## config.mk

```make
export PLATFORM = asap7
export DESIGN_NAME = onehot_chunk_assembler
export DESIGN_NICKNAME = d
export VERILOG_FILES = /design/src/rtl/onehot_chunk_assembler.sv
export SDC_FILE = /design/constraint.sdc
export NUM_CORES = 1
export LEC_CHECK = 0
export BUFFER_PORTS_ARGS = -buffer_cell BUFx2_ASAP7_75t_R
export CAP_MARGIN = 5
export CORE_MARGIN = 1.2
export CORE_UTILIZATION = 31
export CORNER = TC
export CTS_BUF_LIST = BUFx8_ASAP7_75t_R
export CTS_CLUSTER_DIAMETER = 30
export DETAILED_ROUTE_END_ITERATION = 16
export HOLD_SLACK_MARGIN = 5.0
export PLACE_DENSITY = 0.55
export SETUP_SLACK_MARGIN = 15.0
export SLEW_MARGIN = 20
export SYNTH_ARGS = -nofsm -noshare
export SYNTH_HDL_FRONTEND = slang
export SYNTH_SLANG_ARGS = --single-unit
```

## constraint.sdc

```tcl
# times in ps, capacitances in fF
create_clock -name clk -period 261 [get_ports clk]
set_clock_uncertainty 10 [all_clocks]
set_input_delay 13.05 -clock clk [delete_from_list [all_inputs] [get_ports clk]]
set_output_delay 13.05 -clock clk [all_outputs]
set_load 1 [all_outputs]
```

## src/rtl/onehot_chunk_assembler.sv

```systemverilog
// onehot_chunk_assembler: gathers NUMBER one-hot-phased chunks into one word on a valid/ready output.
// Optional inPhase checking with a sticky error flag is enabled by defining PHASE_CHECK_EN.
module onehot_chunk_assembler #(
  parameter int NUMBER      = 4,
  parameter int CHUNK_WIDTH = 8
) (
  input  logic                          clk,
  input  logic                          reset,
  input  logic                          clear,
  input  logic                          inValid,
  output logic                          inReady,
  input  logic [CHUNK_WIDTH-1:0]        inData,
  input  logic [NUMBER-1:0]             inPhase,
  output logic                          outValid,
  input  logic                          outReady,
  output logic [NUMBER*CHUNK_WIDTH-1:0] outData,
  output logic [NUMBER-1:0]             phase,
  output logic                          busy,
  output logic                          error
);
  localparam int W = CHUNK_WIDTH;
  localparam int PW = (NUMBER-1)*W;
  localparam logic [NUMBER-1:0] SLOT0 = NUMBER'(1);
  localparam logic [NUMBER-1:0] SLOT1 = NUMBER'(2);
  logic [PW-1:0] part, part_next;
  logic [NUMBER-1:0] phase_next;
  logic acc, mism, done;
  // the last slot is the only one that must wait for the output register
  assign inReady = !phase[NUMBER-1] | !outValid | outReady;
  assign acc = inValid & inReady;
  assign busy = !phase[0];
`ifdef PHASE_CHECK_EN
  assign mism = acc & (inPhase != phase);
  always_ff @(posedge clk) error <= reset & (error | mism);
`else
  assign mism = 1'b0;
  assign error = 1'b0;
`endif
  assign done = acc & phase[NUMBER-1] & !clear & !mism;
  always_comb begin
    part_next = part;
    phase_next = phase;
    if (clear) begin
      part_next = '0;
      phase_next = SLOT0;
    end else if (mism) begin
      part_next = '0;
      part_next[W-1:0] = inPhase[0] ? inData : '0;
      phase_next = inPhase[0] ? SLOT1 : SLOT0;
    end else if (acc) begin
      phase_next = {phase[NUMBER-2:0], phase[NUMBER-1]};
      for (int k = 0; k < NUMBER-1; k++)
        if (phase[k]) part_next[k*W +: W] = inData;
    end
  end
  always_ff @(posedge clk) begin
    if (!reset) begin
      phase <= SLOT0;
      part <= '0;
      outData <= '0;
      outValid <= 1'b0;
    end else begin
      phase <= phase_next;
      part <= part_next;
      outValid <= done | (outValid & !outReady);
      if (done) outData <= {inData, part};
    end
  end
endmodule

```

; Word-level counts from Yosys, hierarchy flattened
; Cells that the tools add are included.
[totals]
ff_bits = 61
wordCells = 23
inputBits = 17
[classes]
bitwise = 8
n_reduce_logical = 9
[ops]
columns = cell, count
row1 = $reduce_and 2->1, 3
row2 = $logic_not 1->1, 5
row3 = $and 1x1->1, 4
row4 = $or 1x1->1, 3
row5 = $reduce_or 2->1, 1
row6 = $not 1->1, 1

; Longest topological paths before layout
; Gate-level depths: netlist of run 1.
[logic_depth]
word_depth = 7
depth_mapped = 4
mapped_depth_nobuf = 3

; Worst setup path before layout of run 1
; OpenSTA, ideal clock, no wires.
[synth_timing]
path_type = register to register
startpoint = reg phase[3]
endpoint = reg part[15]
setup_ps = 20.2
n_path_buf = 1
synth_period_minus_slack_ps = 220.0
path_stages_with_launch = 5
setup_slack_ps = 41.0
arrival_time_ps = 189.8
required_ps = 230.8
path_cell_list = DFFHQNx1 > OA31x2 > BUFx6f > AO21x1 > OA211x2
[synth_via]
elab_chain_cells = 5
[synth_lines]
columns = item, line
row1 = from (decl), 17  ; output logic [NUMBER-1:0] phase,
row2 = from (signal assigned), 63  ; phase <= phase_next;
row3 = $logic_not 1->1, 29  ; assign inReady = !phase[NUMBER-1] | !outValid | outReady;
row4 = $or 1x1->1 (2 in a row), 29
row5 = $and 1x1->1, 30  ; assign acc = inValid & inReady;
row6 = $reduce_and 2->1 (no line), -
row7 = to (signal assigned), 64  ; part <= part_next;
row8 = to (decl), 25  ; logic [PW-1:0] part, part_next;
; No other way between the ends.
; A chain may end at the register's enable or synchronous reset.

; Worst setup path in the final report of run 1
[layout_timing]
startpoint = reg outValid
endpoint = reg part[21]
[layout_via]
elab_chain_cells = 5
[layout_lines]
columns = item, line
row1 = from (decl), 14  ; output logic outValid,
row2 = from (signal assigned), 65  ; outValid <= done | (outValid & !outReady);
row3 = $logic_not 1->1, 29
row4 = $or 1x1->1 (2 in a row), 29
row5 = $and 1x1->1, 30
row6 = $reduce_and 2->1 (no line), -
; No other way between the ends.

==> flow_metrics.tcl, run 1 <==
set metrics [dict create \
    seq_power_share_pct 47.7 \
    cts-buffers-inserted 9 \
    clkPwrFrac_pct 43.8 \
    leakage_nw 44.8 \
    synth_area_leaders "DFFHQNx1 (49%), OA211x2 (19%), AO21x1 (14%)" \
    r2r-start "outValid$_SDFF_PN0_" \
    setup_viol 0 \
    cts.clk_slew.worst_paths_ps 15 \
    vias_per_cell 6.24 \
    p_sw_share_pct 22.1 \
    rsz0062_at_grt "no" \
    netlist.area_leader.share_pct 49.1 \
    core_um2 113 \
    avgSynthCellArea_um2 0.131 \
    routed_wl_um 778 \
    dp.cells 393 \
    period_needed_ps 234 \
    relSlewSlack_pct 53.5 \
    grt_overflow_total 0 \
    synthesis.area_um2 36.2 \
    drc 0 \
    syn_inst 277 \
    rows 39 \
    insertion_delay_ps 52 \
    crit_slowest_cell "DFFHQNx1" \
    gp_congestion 0.517 \
    port_buffers 51 \
    post-place-ws_ps 24.7 \
    hold_viol 0 \
    cts_tree "done" \
    crit_fanout 16 \
    layoutNonFillerInstCount 427 \
    yosysSeqAreaShare_pct 49.1 \
    grt_max_degree 34 \
    startpoint "outValid$_SDFF_PN0_" \
    r2r_end "part[21]$_SDFFE_PP0P_" \
    hp-class "primary input to register" \
    wl_m2_um 327 \
    required_ps 290 \
    clock_sinks 61 \
    cts_setup_buffers 0 \
    startpoint_type "register" \
    maxSlewViolCount 0 \
    post_drt_wl_per_cell_um 1.82 \
    final_common_cell "BUFx2" \
    synth_seq_cells 61 \
    synth_warnings 1 \
    endpoint "part[21]$_SDFFE_PP0P_" \
    m4WireLength_um 49 \
    dr_wl_m3_um 363 \
    antenna_cells 0 \
    end_kind "register" \
    fin_nets 361 \
    max_freq_mhz 4270 \
    maxCapViolations 0 \
    synth_nets 294 \
    synth_cell_types 19 \
    cts-root-buf "BUFx8" \
    drt_iter0_markers 99 \
    layout-drive-gt1-share_pct 46.1 \
    tightestPinTransition_ps 149 \
    critPathMaxStageDelay_ps 65 \
    grt_pass1_wl_um 1240 \
    fin_tns_setup_ps 0 \
    p_int_mw 0.471 \
    yosysTopAreaCell "DFFHQNx1" \
    fp.dieW_um 13.2 \
    io_pins 57 \
    power_frac_comb_pct 8.5 \
    ctsResizeCount 0 \
    worstSetupPathType "register to register" \
    holdBufCountCts 16 \
    worst_slack_ps 26.7 \
    worstRegToRegCells 4 \
    final_cell_mix "BUFx2 (69), INVx1 (61), DFFHQNx1 (61)" \
    fin_crit_sh_pct 89.8 \
    status "completed" \
    p_per_area_nw_per_um2 13500 \
    hpwl_um 510 \
    grt_usage_pct 5.56 \
    p_switching_mw 0.134 \
    start_util_pct 32.0 \
    dr_total_vias 2665 \
    worstPathArrival_ps 263 \
    grt_pass1_vias 2457 \
    cts_max_level 3 \
    crit_family "compound AO/OA/AOI/OAI gates" \
    cp_cell_sequence "OA31x2 > BUFx3 > AO21x1 > OA211x2" \
    crit_buf_inv 1 \
    reg2reg_slack_ps 27 \
    antenna_left 0 \
    die-area_um2 175 \
    drt_pass1_iterations 2 \
    area_growth_pct 23.5 \
    min_from "inData[6]" \
    die_y_um 13.2 \
    clockBufferDepth 2 \
    critical_path_depth 4 \
    vdd_ir_drop_max_mv 3.75 \
]
-- Yosys cell counts, drive strengths merged --
master / number
AO21: 56
AOI21: 1
BUF: 21
DFFHQN: 61
INV: 62
NAND2: 8
NOR2: 2
OA21: 2
OA211: 59
OA31: 1
OR2: 1
OR3: 2
TIELO: 1
-- power by group through the flow --
stage               Clock [mW]  Combinational (mW)  Sequential (mW)
global route             0.278              0.0546            0.288
CTS                      0.268              0.0514            0.288
floorplan                    0              0.0360            0.297
global placement             0              0.0474            0.297
finish                   0.265              0.0514            0.288
detailed placement           0              0.0475            0.296
-- per-stage QoR --
| stage | total power, mW | hold WS, ps | util, % | cell area, µm² |
|---|---|---|---|---|
| 2_1_floorplan | 0.333 | 5.67 | - | 36.2 |
| 3_3_place_gp | 0.344 | 28.5 | 36.3 | 41.1 |
| 3_5_place_dp | 0.344 | 28.0 | 36.3 | 41.1 |
| 4_1_cts | 0.607 | 5.19 | 39.4 | 44.6 |
| 5_1_grt | 0.621 | 5.70 | 39.6 | 44.8 |
| 6_report | 0.604 | 6.66 | 39.6 | 44.8 |
-- metal layers --
| layer | share of wire, % | global-route usage, % |
|---|---|---|
| M3 | 47 | 10.4 |
| M5 | 4.9 | 2.49 |
| M4 | 6.3 | 2.06 |
| M6 | 0 | 0 |
| M7 | 0 | 0 |
| M2 | 42 | 12.3 |
-- how the worst min path moves through the flow --
stage	cells after the start	slack, ps	end
2_1_floorplan	2	6	outValid$_SDFF_PN0_
3_3_place_gp	3	28	outValid$_SDFF_PN0_
3_5_place_dp	3	28	outValid$_SDFF_PN0_
4_1_cts	3	5	outData[31]$_SDFFE_PN0P_
5_1_grt	3	6	part[6]$_SDFFE_PP0P_
6_report	3	7	part[6]$_SDFFE_PP0P_
-- tightest hold or removal path: cells and delay by family --
family / cells / cell delay, ps
AO/OA/AOI/OAI: 1 / 31
buffers and inverters: 2 / 36
-- cell type report --
class	instances	area, µm²
inverters	62	2.74
fillers	570	68.4
clock inverters	4	0.262
well taps	78	2.27
tie cells	1	0.0437
clock buffers	12	2.10
repair buffers	77	5.90
multi-input cells	132	13.6
flip-flops and latches	61	17.8
-- logic make-up after synthesis --
kind of cell / Yosys count / synth area share (%)
AOI/OAI and AO/OA: 119 / 34.0
and+or+nand+nor: 13 / 3.66
buffers and inverters: 83 / 13.1
DFF: 61 / 49.1
other: 1 / 0.121
-- state kept, by name, summed over array words and instances (netlist names) --
| name | count |
|---|---|
| outData | 32 |
| part | 24 |
| phase | 4 |
| outValid | 1 |
Power figures use the tool's default switching activity.
==> inputs of run 2 (changes only) <==
--- a/config.mk
+++ b/config.mk
@@ -15,6 +15,7 @@
 export DETAILED_ROUTE_END_ITERATION = 16
 export HOLD_SLACK_MARGIN = 5.0
 export PLACE_DENSITY = 0.55
+export REMOVE_ABC_BUFFERS = 1
 export SETUP_SLACK_MARGIN = 15.0
 export SLEW_MARGIN = 20
 export SYNTH_ARGS = -nofsm -noshare
==> run 2 against run 1 <==
Die area stayed put. Utilization hardly changed. Sequential power hardly changed. Critical path depth stayed put. Wire length is 0.13% higher. Highest routed layer unchanged. Count of clock-buffer cells in the layout is 2 lower. Power is 5.1% lower. Sequential cell count stayed put. Cell count is 1.2% higher.
==> flow_metrics.tcl, run 2 (synthesis results as in run 1) <==
set metrics [dict create \
    critPathMaxStageDelay_ps 65 \
    top_register "outData" \
    cts-root-buf "BUFx8" \
    crit_fanout 15 \
    fillCellCount 591 \
    worst_slack_ps 32.5 \
    seq_power_share_pct 50.3 \
    crit_family "compound AO/OA/AOI/OAI gates" \
    post-place-ws_ps 30.7 \
    cts-buffers-inserted 9 \
    clock_sinks 61 \
    final_cell_mix "BUFx2 (73), INVx1 (63), DFFHQNx1 (61)" \
    core_um2 113 \
    regArea_um2 17.8 \
    status "completed" \
    max_freq_mhz 4380 \
    clkPwrFrac_pct 40.7 \
    reg2reg_slack_ps 33 \
    io_pins 57 \
    vias_per_cell 6.12 \
    drt_pass1_iterations 2 \
    period_needed_ps 228 \
    drc 0 \
    grt_overflow_total 0 \
    end_kind "register" \
    required_ps 296 \
    routed_wl_um 779 \
    cts.clk_slew.worst_paths_ps 14 \
    port_buffers 51 \
    area_growth_pct 23.5 \
    rows 39 \
    worstSetupPathType "register to register" \
    whs_endpoint "outData[28]$_SDFFE_PN0P_" \
    start_util_pct 32.0 \
    crit_slowest_cell "DFFHQNx1" \
    drt_iter0_markers 88 \
    fin_crit_sh_pct 87.5 \
    worstPathArrival_ps 263 \
    final_util_pct 39.5 \
    antenna_cells 0 \
    worstRegToRegCells 4 \
    cts_max_level 3 \
    relSlewSlack_pct 53.9 \
    min_from "inData[4]" \
    post_drt_wl_per_cell_um 1.80 \
    r2r_end "part[5]$_SDFFE_PP0P_" \
    die_y_um 13.2 \
    die-area_um2 175 \
    power_mw 0.574 \
    largest_reg_flops 32 \
    grt_max_degree 33 \
    insertion_delay_ps 52 \
    fp.dieW_um 13.2 \
    fin_nets 367 \
    cp_cell_sequence "OA31x2 > BUFx6f > NAND2x2 > OA211x2" \
    cts_tree "done" \
    multi_input_area_um2 13.6 \
    hold_viol 0 \
    p_sw_share_pct 22.5 \
    largestRegisters "outData: 32 flops, part: 24 flops, phase: 4 flops" \
    p_int_mw 0.445 \
    min_path_cells 3 \
    maxSlewViolCount 0 \
    p_switching_mw 0.129 \
    dr_total_vias 2642 \
    p_per_area_nw_per_um2 12800 \
    grt_pass1_vias 2527 \
    r2r-start "outValid$_SDFF_PN0_" \
    grt_pass1_wl_um 1240 \
    crit_buf_inv 1 \
    grt_usage_pct 5.57 \
    startpoint_type "register" \
    hp-class "primary input to register" \
    power_frac_comb_pct 9.1 \
    clockBufferDepth 2 \
    leakage_nw 44.6 \
    antenna_left 0 \
    tightestPinTransition_ps 148 \
    gp_congestion 0.524 \
    maxCapViolations 0 \
    final_common_cell "BUFx2" \
    hpwl_um 533 \
    whs_ps 7.08 \
    vdd_ir_drop_max_mv 4.09 \
    layout-drive-gt1-share_pct 46.3 \
    rsz0062_at_grt "no" \
    setup_viol 0 \
]
[run 2: changes by cell type in the layout (fill, tap and decap cells not counted), sizes merged]
cell	previous run	this run
INV	66	67
BUF	89	93
[run 2: metal layers]
layer	wire length, µm	share of wire, %	vias to the layer above	global-route usage [%]
M4	62	8.0	37	2.82
M6	0	0	0	0
M1	-	-	1075	-
M3	359	46	115	10.7
M5	30	3.9	0	2.07
M7	0	0	-	0
M2	327	42	1415	11.8
[run 2: final cells by class]
class,instances,area share [%]
well taps,78,5.08
inverters,62,6.13
multi-input cells,132,30.5
tie cells,1,0.0978
clock inverters,5,0.554
repair buffers,83,14.0
clock buffers,10,3.91
flip-flops and latches,61,39.8
[run 2: worst max-delay path by stage]
| stage | cells after the start | start | slack, ps | endpoint |
|---|---|---|---|---|
| after floorplan | 3 | phase[3]$_SDFFE_PP0P_ | -4 | outData[0]$_SDFFE_PN0P_ |
| after global placement | 4 | outValid$_SDFF_PN0_ | 31 | part[9]$_SDFFE_PP0P_ |
| after detailed placement | 4 | outValid$_SDFF_PN0_ | 31 | part[22]$_SDFFE_PP0P_ |
| after CTS | 4 | outValid$_SDFF_PN0_ | 35 | part[0]$_SDFFE_PP0P_ |
| after global routing | 4 | outValid$_SDFF_PN0_ | 24 | part[5]$_SDFFE_PP0P_ |
| final | 4 | outValid$_SDFF_PN0_ | 33 | part[5]$_SDFFE_PP0P_ |
[run 2: worst reg2reg max path: cells and delay by family (launching register included)]
family                 cells  stage delay [ps]
AOI/OAI and AO/OA          2               90
DFF                        1               65
buffers and inverters      1               33
and+or+nand+nor            1               24
[run 2: repair_timing]
action,CTS,global route
resized for setup,0,0
hold buffers,17,5
endpoints found under the setup margin,0,0
endpoints found under the hold margin,35,10
setup buffers,0,0
[run 2: power groups by stage]
stage / registers, mW / clock network [mW] / logic (mW)
3_3_place_gp: 0.297 / 0 / 0.0469
4_1_cts: 0.288 / 0.236 / 0.0512
2_1_floorplan: 0.297 / 0 / 0.0285
3_5_place_dp: 0.297 / 0 / 0.0470
6_report: 0.288 / 0.233 / 0.0521
5_1_grt: 0.288 / 0.245 / 0.0551
[run 2: per-stage QoR]
stage | setup TNS [ps] | cells | instance area [µm²]
3_3_place_gp | 0 | 395 | 41.1
2_1_floorplan | -140 | 256 | 34.2
4_1_cts | 0 | 427 | 44.4
5_1_grt | 0 | 432 | 44.7
3_5_place_dp | 0 | 395 | 41.1
6_report | 0 | 432 | 44.7
==> inputs of run 3 (changes only) <==
==> constraint.sdc (replaced) <==
# times in ps, capacitances in fF
create_clock -name clk -period 261 [get_ports clk]
set_clock_uncertainty 10 [all_clocks]
set_input_delay 65.25 -clock clk [delete_from_list [all_inputs] [get_ports clk]]
set_output_delay 65.25 -clock clk [all_outputs]
set_load 1 [all_outputs]
==> run 3 against run 2 <==
Worst hold slack improved by 25 ps. Via count is 1.6% lower. Critical path depth is 1 lower. Sequential power hardly changed. Sequential cell count did not move. Clock power grew 4%. Global-route usage fell by 0.099 points. Count of clock-buffer cells in the layout grew 1. Critical path type is now register to output pin. Critical endpoint is now inReady.
==> flow_metrics.tcl, run 3 (synthesis results as in run 1) <==
set metrics [dict create \
    clock_sinks 61 \
    dr_wl_m3_um 356 \
    p_switching_mw 0.127 \
    die_y_um 13.2 \
    cts_tree "done" \
    vias_per_cell 6.22 \
    layout-drive-gt1-share_pct 45.3 \
    top_register "outData" \
    drt_pass1_iterations 3 \
    port_buffers 51 \
    startpoint_type "register" \
    largest_reg_flops 32 \
    place_area_um2 41.5 \
    cts-root-buf "BUFx8" \
    cts_max_level 3 \
    required_ps 186 \
    insertion_delay_ps 52 \
    hpwl_um 542 \
    wl_m2_um 323 \
    vdd_ir_drop_max_mv 5.75 \
    grt_max_degree 31 \
    status "completed" \
    rsz0062_at_grt "yes" \
    fin_nets 354 \
    fin_area_um2 44.3 \
    antenna_cells 0 \
    final_cell_mix "DFFHQNx1 (61), INVx1 (59), OA211x2 (59)" \
    max_freq_mhz 3940 \
    multi_input_area_um2 13.6 \
    post-place-ws_ps 12.7 \
    maxCapViolations 0 \
    grt_overflow_total 0 \
    largestRegisters "outData: 32 flops, part: 24 flops, phase: 4 flops" \
    worst_slack_ps 7.02 \
    leakage_nw 45.6 \
    regArea_um2 17.8 \
    worstSetupPathType "register to output pin" \
    p_sw_share_pct 21.9 \
    p_per_area_nw_per_um2 13100 \
    final_util_pct 39.1 \
    hp-class "primary input to register" \
    antenna_left 0 \
    power_frac_comb_pct 8.5 \
    gp_congestion 0.524 \
    drc 0 \
    cts.clk_slew.worst_paths_ps 14 \
    period_needed_ps 254 \
    cts-buffers-inserted 9 \
    grt_usage_pct 5.47 \
    crit_fanout 2 \
    m4WireLength_um 64 \
    tightestPinTransition_ps 62.9 \
    io_pins 57 \
    fillCellCount 588 \
    dr_total_vias 2601 \
    grt_pass1_vias 2426 \
    hold_viol 0 \
    worstPathArrival_ps 179 \
    setup_viol 0 \
    fp.dieW_um 13.2 \
    grt_pass1_wl_um 1230 \
    die-area_um2 175 \
    routed_wl_um 767 \
    maxSlewViolCount 0 \
    fin_crit_sh_pct 97.3 \
    post_drt_wl_per_cell_um 1.83 \
    drt_iter0_markers 35 \
    seq_power_share_pct 49.6 \
    clkPwrFrac_pct 41.9 \
    p_int_mw 0.454 \
    whs_ps 31.9 \
    start_util_pct 32.0 \
    relSlewSlack_pct 80.4 \
    rows 39 \
    holdBufCountCts 0 \
    final_common_cell "DFFHQNx1" \
    clockBufferDepth 2 \
    end_kind "output pin" \
    area_growth_pct 22.3 \
    core_um2 113 \
]
==> run 3: cell types whose count changed in the layout (fill, tap and decap cells not counted), sizes merged <==
cell and change:
BUF -12, INV -2
==> run 3: path summary, 6_finish.rpt <==
check	start	to	slack (ps)	depth (start not counted)
min	reset	outValid$_SDFF_PN0_	32	3
min reg2reg	part[12]$_SDFFE_PP0P_	outData[12]$_SDFFE_PN0P_	64	2
max	phase[3]$_SDFFE_PP0P_	inReady	7	3
max reg2reg	phase[3]$_SDFFE_PP0P_	part[15]$_SDFFE_PP0P_	19	6
==> run 3: layer usage <==
layer	GRT usage, %	part of all wire (%)
M6	0	0
M4	2.76	8.3
M2	12.3	42
M7	0	0
M5	1.41	3.0
M3	10.3	46
==> run 3: area by class of cell <==
cell class	count	share of cell area (%)
clock buffer	11	4.34
clock inverter	3	0.362
inverter	62	6.32
multi-input combinational	132	30.8
sequential	61	40.2
tap	78	5.13
tie	1	0.0987
timing repair buffer	70	12.8
==> run 3: per-stage QoR <==
stage               cells  power (mW)  setup TNS, ps
floorplan             256       0.325           -140
global placement      398       0.344              0
detailed placement    398       0.345              0
CTS                   416       0.585              0
global route          418       0.597              0
finish                418       0.581              0
==> run 3: power groups by stage <==
stage                     clock network [mW]  registers (mW)  logic, mW
final                                  0.243           0.288     0.0494
after CTS                              0.247           0.288     0.0493
after detailed placement                   0           0.297     0.0481
after floorplan                            0           0.297     0.0285
after global routing                   0.256           0.288     0.0525
after global placement                     0           0.297     0.0480
==> run 3: critical path, stage by stage, from the launching register on <==
cell      delay [ps]
DFFHQNx1          54
BUFx3             24
OR3x2             31
BUFx3             19
==> run 3: what timing repair did <==
item,in CTS,in global routing
setup endpoints to repair,3,24
resized for setup,3,5
setup buffers,4,2
